$ cat config.mk
export PLATFORM = ihp-sg13g2
export DESIGN_NAME = feature_dispatcher
export DESIGN_NICKNAME = d
export VERILOG_FILES = /design/src/rtl/feature_dispatcher.sv
export SDC_FILE = /design/constraint.sdc
export NUM_CORES = 1
export LEC_CHECK = 0
export ABC_CLOCK_PERIOD_IN_PS = 2450
export BUFFER_PORTS_ARGS = -buffer_cell sg13g2_buf_2
export CAP_MARGIN = 20
export CORE_MARGIN = 35
export CORE_UTILIZATION = 55
export CTS_CLUSTER_SIZE = 5
export DETAILED_ROUTE_END_ITERATION = 8
export GPL_TIMING_DRIVEN = 1
export PLACE_DENSITY = 0.81
export SLEW_MARGIN = 20
export SYNTH_ARGS = -nofsm -noshare
export SYNTH_HDL_FRONTEND = slang
export SYNTH_SLANG_ARGS = --single-unit
$ cat constraint.sdc
create_clock -name clk -period 2.45 [get_ports clk]
set_input_delay 0.1225 -clock clk [delete_from_list [all_inputs] [get_ports clk]]
set_output_delay 0.1225 -clock clk [all_outputs]
set_load 0.005 [all_outputs]
$ cat src/rtl/feature_dispatcher.sv
// rtl/feature_dispatcher.sv - arbitrates two feature-request interfaces into one registered dispatch stream
module feature_dispatcher #(
    parameter int CNT_W = 8
) (
    input  logic             clk,
    input  logic             rst,
    input  logic             ie1_req,
    input  logic [2:0]       ie1_code,
    output logic             ie1_ack,
    input  logic             ie2_req,
    input  logic [2:0]       ie2_code,
    output logic             ie2_ack,
    output logic             out_valid,
    output logic [2:0]       out_code,
    output logic             out_src,
    input  logic             out_ready,
    output logic             cft_flag,
    output logic [CNT_W-1:0] cft_count,
    output logic             busy
);

    typedef enum logic [1:0] {IDLE, ISSUE_A, ISSUE_B} state_t;

    state_t             state, nxt_state;
    logic               ptr, nxt_ptr;
    logic               pending, nxt_pending;
    logic [2:0]         slot_b_code, nxt_slot_b_code;
    logic               slot_b_src, nxt_slot_b_src;
    logic               nxt_ie1_ack, nxt_ie2_ack, nxt_cft_flag;
    logic               nxt_out_valid, nxt_out_src, nxt_busy;
    logic [2:0]         nxt_out_code;
    logic [CNT_W-1:0]   nxt_cft_count;
    logic [2:0]         win_code, lose_code;

    localparam logic [CNT_W-1:0] CNT_MAX = {CNT_W{1'b1}};

    // Slot A lives directly in out_code/out_src; only slot B needs separate storage.
    always_comb begin
        nxt_state       = state;
        nxt_ptr         = ptr;
        nxt_pending     = pending;
        nxt_slot_b_code = slot_b_code;
        nxt_slot_b_src  = slot_b_src;
        nxt_ie1_ack     = 1'b0;
        nxt_ie2_ack     = 1'b0;
        nxt_cft_flag    = 1'b0;
        nxt_cft_count   = cft_count;
        nxt_out_valid   = out_valid;
        nxt_out_code    = out_code;
        nxt_out_src     = out_src;
        nxt_busy        = busy;
        win_code        = ptr ? ie2_code : ie1_code;
        lose_code       = ptr ? ie1_code : ie2_code;

        case (state)
            IDLE: begin
                if (ie1_req && ie2_req) begin
                    nxt_ptr       = ~ptr;
                    nxt_ie1_ack   = 1'b1;
                    nxt_ie2_ack   = 1'b1;
                    nxt_out_code  = win_code;
                    nxt_out_src   = ptr;
                    nxt_out_valid = 1'b1;
                    nxt_busy      = 1'b1;
                    nxt_state     = ISSUE_A;
                    if (ie1_code == ie2_code) begin
                        nxt_cft_flag = 1'b1;
                        nxt_pending  = 1'b0;
                        if (cft_count != CNT_MAX) begin
                            nxt_cft_count = cft_count + CNT_W'(1);
                        end
                    end else begin
                        nxt_slot_b_code = lose_code;
                        nxt_slot_b_src  = ~ptr;
                        nxt_pending     = 1'b1;
                    end
                end else if (ie1_req || ie2_req) begin
                    nxt_ie1_ack   = ie1_req;
                    nxt_ie2_ack   = ie2_req;
                    nxt_out_code  = ie1_req ? ie1_code : ie2_code;
                    nxt_out_src   = ~ie1_req;
                    nxt_out_valid = 1'b1;
                    nxt_busy      = 1'b1;
                    nxt_pending   = 1'b0;
                    nxt_state     = ISSUE_A;
                end
            end
            ISSUE_A: begin
                if (out_ready) begin
                    if (pending) begin
                        nxt_out_code = slot_b_code;
                        nxt_out_src  = slot_b_src;
                        nxt_state    = ISSUE_B;
                    end else begin
                        nxt_out_valid = 1'b0;
                        nxt_busy      = 1'b0;
                        nxt_state     = IDLE;
                    end
                end
            end
            ISSUE_B: begin
                if (out_ready) begin
                    nxt_out_valid = 1'b0;
                    nxt_busy      = 1'b0;
                    nxt_pending   = 1'b0;
                    nxt_state     = IDLE;
                end
            end
            default: begin
                nxt_out_valid = 1'b0;
                nxt_busy      = 1'b0;
                nxt_pending   = 1'b0;
                nxt_state     = IDLE;
            end
        endcase
    end

    always_ff @(posedge clk or posedge rst) begin
        if (rst) begin
            state       <= IDLE;
            ptr         <= 1'b0;
            pending     <= 1'b0;
            slot_b_code <= 3'b000;
            slot_b_src  <= 1'b0;
            ie1_ack     <= 1'b0;
            ie2_ack     <= 1'b0;
            cft_flag    <= 1'b0;
            cft_count   <= '0;
            out_valid   <= 1'b0;
            out_code    <= 3'b000;
            out_src     <= 1'b0;
            busy        <= 1'b0;
        end else begin
            state       <= nxt_state;
            ptr         <= nxt_ptr;
            pending     <= nxt_pending;
            slot_b_code <= nxt_slot_b_code;
            slot_b_src  <= nxt_slot_b_src;
            ie1_ack     <= nxt_ie1_ack;
            ie2_ack     <= nxt_ie2_ack;
            cft_flag    <= nxt_cft_flag;
            cft_count   <= nxt_cft_count;
            out_valid   <= nxt_out_valid;
            out_code    <= nxt_out_code;
            out_src     <= nxt_out_src;
            busy        <= nxt_busy;
        end
    end

endmodule

==> impl_results.md, run 1 <==
- Hold Path Origin: ie2_req
- Final instance area: 2611 µm²
- Tcrit/Tclk final: 46.55%
- Setup Buffers After CTS: 0
- Worst-Margin Slew: 0.2548 ns
- Crit-path max FO: 8
- Crit path DAT: 1.23 ns
- CP top delay family: simple AND/OR/NAND/NOR gates
- Sequential Power Share: 61.6%
- Final setup viols: 0
- YS warnings: 1
- Number of vias per cell: 6.059
- CP peak stage delay: 0.23 ns
- Setup_tns: 0 ns
- Final Hold Fails: 0
- Max clock buf depth: 2
- P_leak: 94.55 nW
- Tightest Hold Check Type: in2reg
- # resized after CTS: 0
- Die area: 18360 µm²
- 1st-pass router iterations: 4
- Tapcells: 0
- Detail Route Antenna Nets: 0
- Share of cells above drive strength 1: 23.67%
- Number of global-route vias before repair: 1124
- Dpl hpwl: 3799 µm
- Net count, final: 182
- Sw Ratio: 25.80%
- Distinct cell type count after synthesis: 29
- Worst r2r src: state[1]
- Tmin final: 1.140 ns
- Post-Syn Area: 2359 µm²
- Mapped Avg Cell Area: 17.60 µm²
- # DRC: 0
- Metal4 WL: 42 µm
- Pin count of the biggest net entering global routing: 9
- Seq/Total Area, Yosys: 49.85%
- CP required: 2.54 ns
- Status: finished clean
- Most frequent cells in the layout: buf_2, dfrbpq_1, o21ai_1
- Syn nets: 145
- Number of cells on the critical path: 5
- Skew final: 0.009108 ns
- Post-Synthesis Cells: 134
- Fill count: 208
- Hold depth: 2
- CTS hold repair buffers: 0
- FMAX: 876.9 MHz
- Int Pwr: 922.8 µW
- 1st-iter DRT viols: 60
- Die Wd: 135.5 µm
- Commonest non-fill, non-tap cell in the layout: buf_2
- Area leader, netlist: dfrbpq_1
- Top cells by area, synth: dfrbpq_1, mux2_1, o21ai_1
- Storage element area: 1176 µm²
- Htree depth: 2
- Worst r2r dst: cft_count[3]
- Port bufs: 27
- Setup Crit Path Kind: reg2reg
- Area grow syn2layout: 10.69%
- Reg2Reg Setup Slack: 1.31 ns
- Initial Util: 59.74%
- Crit path buf inv count: 1
- GPL Wtd Cong: 0.5284
- Post-synthesis sequential element count: 24
- Max-fanout violation count: 0
- Clock power frac: 9.2%
- Total GRT Usage: 3.549%
- Clock Latency Late Sink: 0.20 ns
- Max IR drop VDD: 3970 µV
- CTS tree: built
- Cells on worst reg2reg path: 5
- Clk root buf: buf_2
- WL Metal2: 2477 µm
- First-pass GRT wire length: 7178 µm
- Net Sw Power: 320.8 µW
- CP endpoint kind: register
- TritonCTS Buffers: 5
- Post-Route WL: 4581 µm
- Combinational Power Share: 29.2%
- Routed wl Metal3: 2062 µm
- DR vias: 1024
- MaxCap Viol Count: 0
- Dpl cell area: 2566 µm²
- CP max-delay cell: dfrbpq_1
- CORE AREA: 3948 µm²
- Row Count: 16
- WHS Endpoint: ie2_ack
- Initial antenna violation count: 0
- Startpoint Class: register
- Slew Viols, Final: 0
- Diodes inserted: 0
- Crit path cell chain: nor2_2 > nand3_1 > buf_1 > nor4_2 > mux2_1
- Overflow after GRT: 0
- Clock Pin Slew Worst Setup and Hold Paths: 0.06 ns
- RSZ-0062 raised after global routing: false
- Top cell type's share of synthesized area: 49.85%
- CTS sink count: 24
- WL/cell: 27.11 µm
- I/O pin total: 28
- Area of the multi-input gates: 1012 µm²
- Power density over cell area: 476.4 nW/µm²
- Die Ht: 135.5 µm
- Slew HR: 89.84%
-- synthesized netlist by cell type, drive strengths merged --
cell,instances
dfrbpq,24
o21ai,16
inv,11
mux2,10
a21oi,9
nand2,8
nor3,8
buf,7
nand2b,7
nand3,7
xnor2,5
nor2,4
a21o,3
and2,3
and3,3
nor4,3
nand4,2
or2,2
nor2b,1
xor2,1
-- power groups by stage --
stage | Combinational (mW) | Sequential, mW | Clock (mW)
after floorplan | 0.260 | 0.760 | 0
after global placement | 0.354 | 0.771 | 0
after detailed placement | 0.368 | 0.776 | 0
after CTS | 0.370 | 0.766 | 0.117
after global routing | 0.408 | 0.775 | 0.132
final | 0.364 | 0.766 | 0.114
-- worst reg2reg max path: stages (launching register included) --
cell and delay [ns]:
dfrbpq_1 0.23, nor2_2 0.10, nand3_1 0.16, buf_1 0.19
nor4_2 0.18, mux2_1 0.18
-- through the flow --
step                instances  hold WS, ns  total power, mW  setup slack, ns  util (%)
finish                    169       0.1221            1.244            1.310     66.13
CTS                       169       0.1193            1.253            1.308     66.13
global placement          164       0.2842            1.125            1.379     64.98
global route              169       0.1047            1.314            1.240     66.13
floorplan                 134       0.2090            1.020            1.506         -
detailed placement        164       0.2884            1.144            1.334     64.98
-- logic make-up after synthesis --
kind of cell,after synthesis,synth area share [%]
AO/OA/AOI/OAI,28,11.23
buffers and inverters,18,7.231
AND/OR/NAND/NOR,48,20.23
flip-flops,24,49.85
multiplexers,10,7.769
XOR/XNOR,6,3.692
-- flip-flops by register name, indices dropped and copies added, names as in the netlist --
| signal | count |
|---|---|
| out_src | 1 |
| slot_b_src | 1 |
| ptr | 1 |
| state | 2 |
| slot_b_code | 3 |
| ie2_ack | 1 |
| out_code | 3 |
| ie1_ack | 1 |
| busy | 1 |
| cft_flag | 1 |
| pending | 1 |
| cft_count | 8 |
-- metal layers --
layer / track usage (%) / up-vias / part of all wire [%]
Metal1: - / 547 / -
Metal2: 8.588 / 465 / 54
Metal3: 5.882 / 12 / 45
Metal4: 0 / 0 / 0.92
Metal5: 0 / - / 0
-- worst max path at each step --
stage            startpoint           end
6_report           state[1]  cft_count[3]
5_1_grt            state[1]  cft_count[6]
4_1_cts            state[1]  cft_count[1]
3_5_place_dp       state[1]  cft_count[3]
3_3_place_gp    ie1_code[2]  cft_count[2]
2_1_floorplan  cft_count[1]  cft_count[6]
-- layout make-up --
type | instances | share of cell area, %
Inverter | 11 | 2.293
Clock buffer | 5 | 1.737
Sequential cell | 24 | 45.03
Timing Repair Buffer | 37 | 12.16
Multi-Input combinational cell | 92 | 38.78
Note: power is estimated with default switching activity, not from simulation.
==> run 2, diff against run 1 <==
Settings changed: ABC_CLOCK_PERIOD_IN_PS 2450 to 1100.
Clock period 2.45 ns to 1.1 ns, I/O delays scaled along.
==> run 2 against run 1 <==
Critical path depth fell by 1. Largest cell class unchanged. Sequential share of layout area down 0.49 points. Sequential power is 120% higher. Hold slack worse by 0.083 ns. First-iteration DRC count decreased by 38%. Clock skew is 0.0031 ns higher. Via count grew 2.1%.
==> impl_results.md, run 2 (synthesized netlist as in run 1, its figures left out) <==
- 1st-iter DRT viols: 37
- Setup Crit Path Kind: reg2reg
- GPL Wtd Cong: 0.5282
- Number of vias per cell: 6.081
- Clock Latency Late Sink: 0.21 ns
- CTS tree: built
- Htree depth: 2
- Total GRT Usage: 3.560%
- I/O pin total: 28
- # DRC: 0
- Status: finished clean
- Post-Route WL: 4578 µm
- Tapcells: 0
- Clk root buf: buf_2
- # resized after CTS: 0
- Initial Util: 59.74%
- Skew final: 0.01220 ns
- Port bufs: 27
- RSZ-0062 raised after global routing: false
- Detail Route Antenna Nets: 0
- Final Hold Fails: 0
- First-pass GRT wire length: 7149 µm
- Sw Ratio: 25.64%
- Commonest non-fill, non-tap cell in the layout: buf_2
- Overflow after GRT: 0
- Die area: 18360 µm²
- Crit path DAT: 1.10 ns
- Tmin final: 1.013 ns
- Number of global-route vias before repair: 1076
- Pin count of the biggest net entering global routing: 9
- Combinational Power Share: 29.3%
- Worst r2r src: cft_count[1]
- Worst r2r dst: cft_count[6]
- Reg2Reg Setup Slack: 0.09 ns
- Final setup viols: 0
- CORE AREA: 3948 µm²
- Pre-CTS setup slack: 0.07454 ns
- Startpoint Class: register
- Net count, final: 185
- CP endpoint kind: register
- Die Wd: 135.5 µm
- Area grow syn2layout: 12.08%
- Worst-Margin Slew: 0.2285 ns
- Final instance area: 2644 µm²
- Largest register by flop count: cft_count
- Setup Buffers After CTS: 0
- Row Count: 16
- Slew HR: 90.89%
- CTS hold repair buffers: 0
- Slew Viols, Final: 0
- Dpl hpwl: 3790 µm
- CP Capture Point: cft_count[6]
- Max IR drop VDD: 9435 µV
- CP Launch Point: cft_count[1]
- Max clock buf depth: 2
- Initial antenna violation count: 0
- Metal4 WL: 154 µm
- MaxCap Viol Count: 0
- Routed wl Metal3: 2059 µm
- Worst setup margin: 0.08653 ns
- Tightest Hold Check Type: in2reg
- WL Metal2: 2364 µm
- Tcrit/Tclk final: 92.13%
- Clock power frac: 9.6%
- Die Ht: 135.5 µm
- FMAX: 986.7 MHz
- Net Sw Power: 711.8 µW
- Diodes inserted: 0
- Crit-path max FO: 4
- Max-fanout violation count: 0
- Largest register FFs: 8
- Cells on worst reg2reg path: 4
- Setup_tns: 0 ns
- Final design utilization: 66.96%
- Power density over cell area: 1050 nW/µm²
- Int Pwr: 2.064 mW
- Dpl cell area: 2591 µm²
- Sequential Power Share: 61.1%
- CP required: 1.19 ns
- DR vias: 1046
- P_leak: 93.24 nW
- Most frequent cells in the layout: buf_2, dfrbpq_1, o21ai_1
- WL/cell: 26.62 µm
- Share of cells above drive strength 1: 25.00%
- CTS sink count: 24
- 1st-pass router iterations: 4
- TritonCTS Buffers: 5
- Power, Total: 2.776 mW
- Clock Pin Slew Worst Setup and Hold Paths: 0.07 ns
- Largest registers: cft_count: 8 flops, out_code: 3 flops, slot_b_code: 3 flops
[run 2: area by class of cell]
| class | instances | area (µm²) |
|---|---|---|
| Clock buffer | 5 | 45.36 |
| Fill cell | 205 | 1305 |
| Inverter | 11 | 59.88 |
| Multi-Input combinational cell | 92 | 1012 |
| Sequential cell | 24 | 1178 |
| Timing Repair Buffer | 40 | 348.4 |
[run 2: worst min path at each step]
| stage | start | to | cells past startpoint |
|---|---|---|---|
| floorplan | ie2_req | ie2_ack | 1 |
| CTS | ie2_req | ie2_ack | 2 |
| global route | ie2_req | ie2_ack | 2 |
| detailed placement | ie2_req | ie2_ack | 2 |
| global placement | ie2_req | ie2_ack | 2 |
| finish | ie2_req | ie2_ack | 2 |
[run 2: worst max-delay path, stage by stage, from the launching register on]
cell and delay (ns):
dfrbpq_1 0.24, nand4_1 0.17, or2_1 0.16, nor4_2 0.11, mux2_1 0.20
[run 2: power groups by stage]
stage / registers [mW] / clock network, mW / logic, mW
finish: 1.70 / 0.266 / 0.812
CTS: 1.70 / 0.269 / 0.827
global route: 1.72 / 0.295 / 0.909
floorplan: 1.69 / 0 / 0.579
detailed placement: 1.72 / 0 / 0.824
global placement: 1.71 / 0 / 0.795
[run 2: per-layer routing]
| layer | global-route usage (%) | share of wire (%) | vias up |
|---|---|---|---|
| Metal1 | - | - | 553 |
| Metal2 | 8.786 | 52 | 459 |
| Metal3 | 5.765 | 45 | 34 |
| Metal4 | 0 | 3.4 | 0 |
| Metal5 | 0 | 0 | - |
[run 2: metrics by stage]
step | hold WS (ns) | std cells
2_1_floorplan | 0.1415 | 134
3_3_place_gp | 0.2396 | 167
3_5_place_dp | 0.2512 | 167
4_1_cts | 0.03569 | 172
5_1_grt | 0.02377 | 172
6_report | 0.03879 | 172
==> run 3, diff against run 2 <==
Settings changed: BUFFER_PORTS_ARGS -buffer_cell sg13g2_buf_2 to not set, DONT_BUFFER_PORTS set to 1, PLACE_DENSITY 0.81 to 0.73.
==> run 3 against run 2 <==
Design area shrank 6.5%. Final cell count shrank 13%. Count of clock-buffer cells in the layout is the same. Sequential power grew 2%. Register-to-register slack is essentially flat. Die area is the same. Critical endpoint is now cft_count[5]. Highest routed layer unchanged.
==> impl_results.md, run 3 (synthesized netlist as in run 1, its figures left out) <==
- Fill count: 203
- Crit path cell chain: nand4_1 > or2_1 > nor3_2 > mux2_1
- Port bufs: 0
- Skew final: 0.01071 ns
- CORE AREA: 3948 µm²
- Htree depth: 2
- Status: finished clean
- Die Ht: 135.5 µm
- Most frequent cells in the layout: dfrbpq_1, o21ai_1, inv_1, buf_1
- Power density over cell area: 1074 nW/µm²
- Routed wl Metal3: 2041 µm
- Detail Route Antenna Nets: 0
- 1st-pass router iterations: 4
- Commonest non-fill, non-tap cell in the layout: dfrbpq_1
- Tmin final: 1.008 ns
- Max-fanout violation count: 0
- Initial antenna violation count: 0
- Area grow syn2layout: 4.846%
- Crit-path max FO: 4
- Pin count of the biggest net entering global routing: 11
- Die Wd: 135.5 µm
- Row Count: 16
- Clk root buf: buf_2
- Final design utilization: 62.64%
- # DRC: 0
- Clock Latency Late Sink: 0.20 ns
- Tightest Hold Check Type: in2async
- MaxCap Viol Count: 0
- Slew Viols, Final: 0
- Slew HR: 90.17%
- Tapcells: 0
- Max clock buf depth: 2
- Largest register FFs: 8
- Die area: 18360 µm²
- Total GRT Usage: 3.197%
- DR vias: 946
- Max IR drop VDD: 10370 µV
- CTS tree: built
- Largest register by flop count: cft_count
- TritonCTS Buffers: 5
- Net count, final: 162
- Crit path DAT: 1.08 ns
- Dpl hpwl: 3330 µm
- CP endpoint kind: register
- CP required: 1.17 ns
- Clock Pin Slew Worst Setup and Hold Paths: 0.07 ns
- Startpoint Class: register
- CP peak stage delay: 0.26 ns
- RSZ-0062 raised after global routing: false
- 1st-iter DRT viols: 73
- CTS sink count: 24
- Number of global-route vias before repair: 982
- P_leak: 104.0 nW
- Worst r2r src: cft_count[1]
- Metal4 WL: 47 µm
- Initial Util: 59.74%
- Worst-Margin Slew: 0.2464 ns
- Final Hold Fails: 0
- Diodes inserted: 0
- CP max-delay cell: dfrbpq_1
- Setup_tns: 0 ns
- Final setup viols: 0
- Number of vias per cell: 6.349
- CP Launch Point: cft_count[1]
- Largest registers: cft_count: 8 flops, out_code: 3 flops, slot_b_code: 3 flops
- Post-Route WL: 4210 µm
- Tcrit/Tclk final: 91.67%
- WL/cell: 28.26 µm
- Share of cells above drive strength 1: 10.74%
- FMAX: 991.7 MHz
- WL Metal2: 2121 µm
- GPL Wtd Cong: 0.5167
- I/O pin total: 28
- Overflow after GRT: 0
- First-pass GRT wire length: 6429 µm
- Setup Crit Path Kind: reg2reg
run 3: area by class of cell:
class	count	area, µm²	area share, %
Multi-Input combinational cell	92	1023	41.38
Sequential cell	24	1176	47.54
Timing Repair Buffer	17	168.7	6.823
Clock buffer	5	45.36	1.834
Inverter	11	59.88	2.421
run 3: worst paths after layout:
path                             endpoint  slack, ns  cells after the start
setup reg to reg             cft_count[5]       0.09                      4
hold / removal                   cft_flag       0.02                      1
hold reg to reg            slot_b_code[1]       0.33                      1
setup / recovery             cft_count[5]       0.09                      4
max in group asynchronous  slot_b_code[0]       0.66                      3
min in group clk                  out_src       0.04                      3
run 3: per-stage QoR:
step | worst slack [ns] | power, mW | std cells | hold slack (ns) | cell area, µm²
floorplan | 0.1560 | 2.273 | 134 | 0.1415 | 2359
global placement | 0.09750 | 2.383 | 140 | 0.1480 | 2344
detailed placement | 0.02580 | 2.416 | 140 | 0.1468 | 2344
CTS | 0.04244 | 2.670 | 148 | 0.0005979 | 2440
global route | 0.01392 | 2.817 | 149 | 0.0005914 | 2473
finish | 0.09159 | 2.655 | 149 | 0.01880 | 2473
run 3: what timing repair did:
item                                    in CTS  in global routing
gates resized for setup                      1                  2
hold endpoints to repair                     4                  2
setup buffers                                0                  0
hold buffers                                 3                  1
endpoints found under the setup margin       1                  3
run 3: power breakdown:
group	total [mW]	switching, mW	internal [mW]
registers	1.74	0.154	1.58
logic	0.662	0.355	0.308
clock network	0.257	0.166	0.0910
run 3: layer usage:
| layer | track usage (%) | part of all wire (%) |
|---|---|---|
| Metal4 | 0 | 1.1 |
| Metal2 | 7.049 | 50 |
| Metal5 | 0 | 0 |
| Metal3 | 5.843 | 48 |
run 3: worst max-delay path: cells and delay by family (launching register included):
family / cells / cell delay (ns)
AND/OR/NAND/NOR: 3 / 0.44
multiplexers: 1 / 0.19
flip-flops: 1 / 0.26
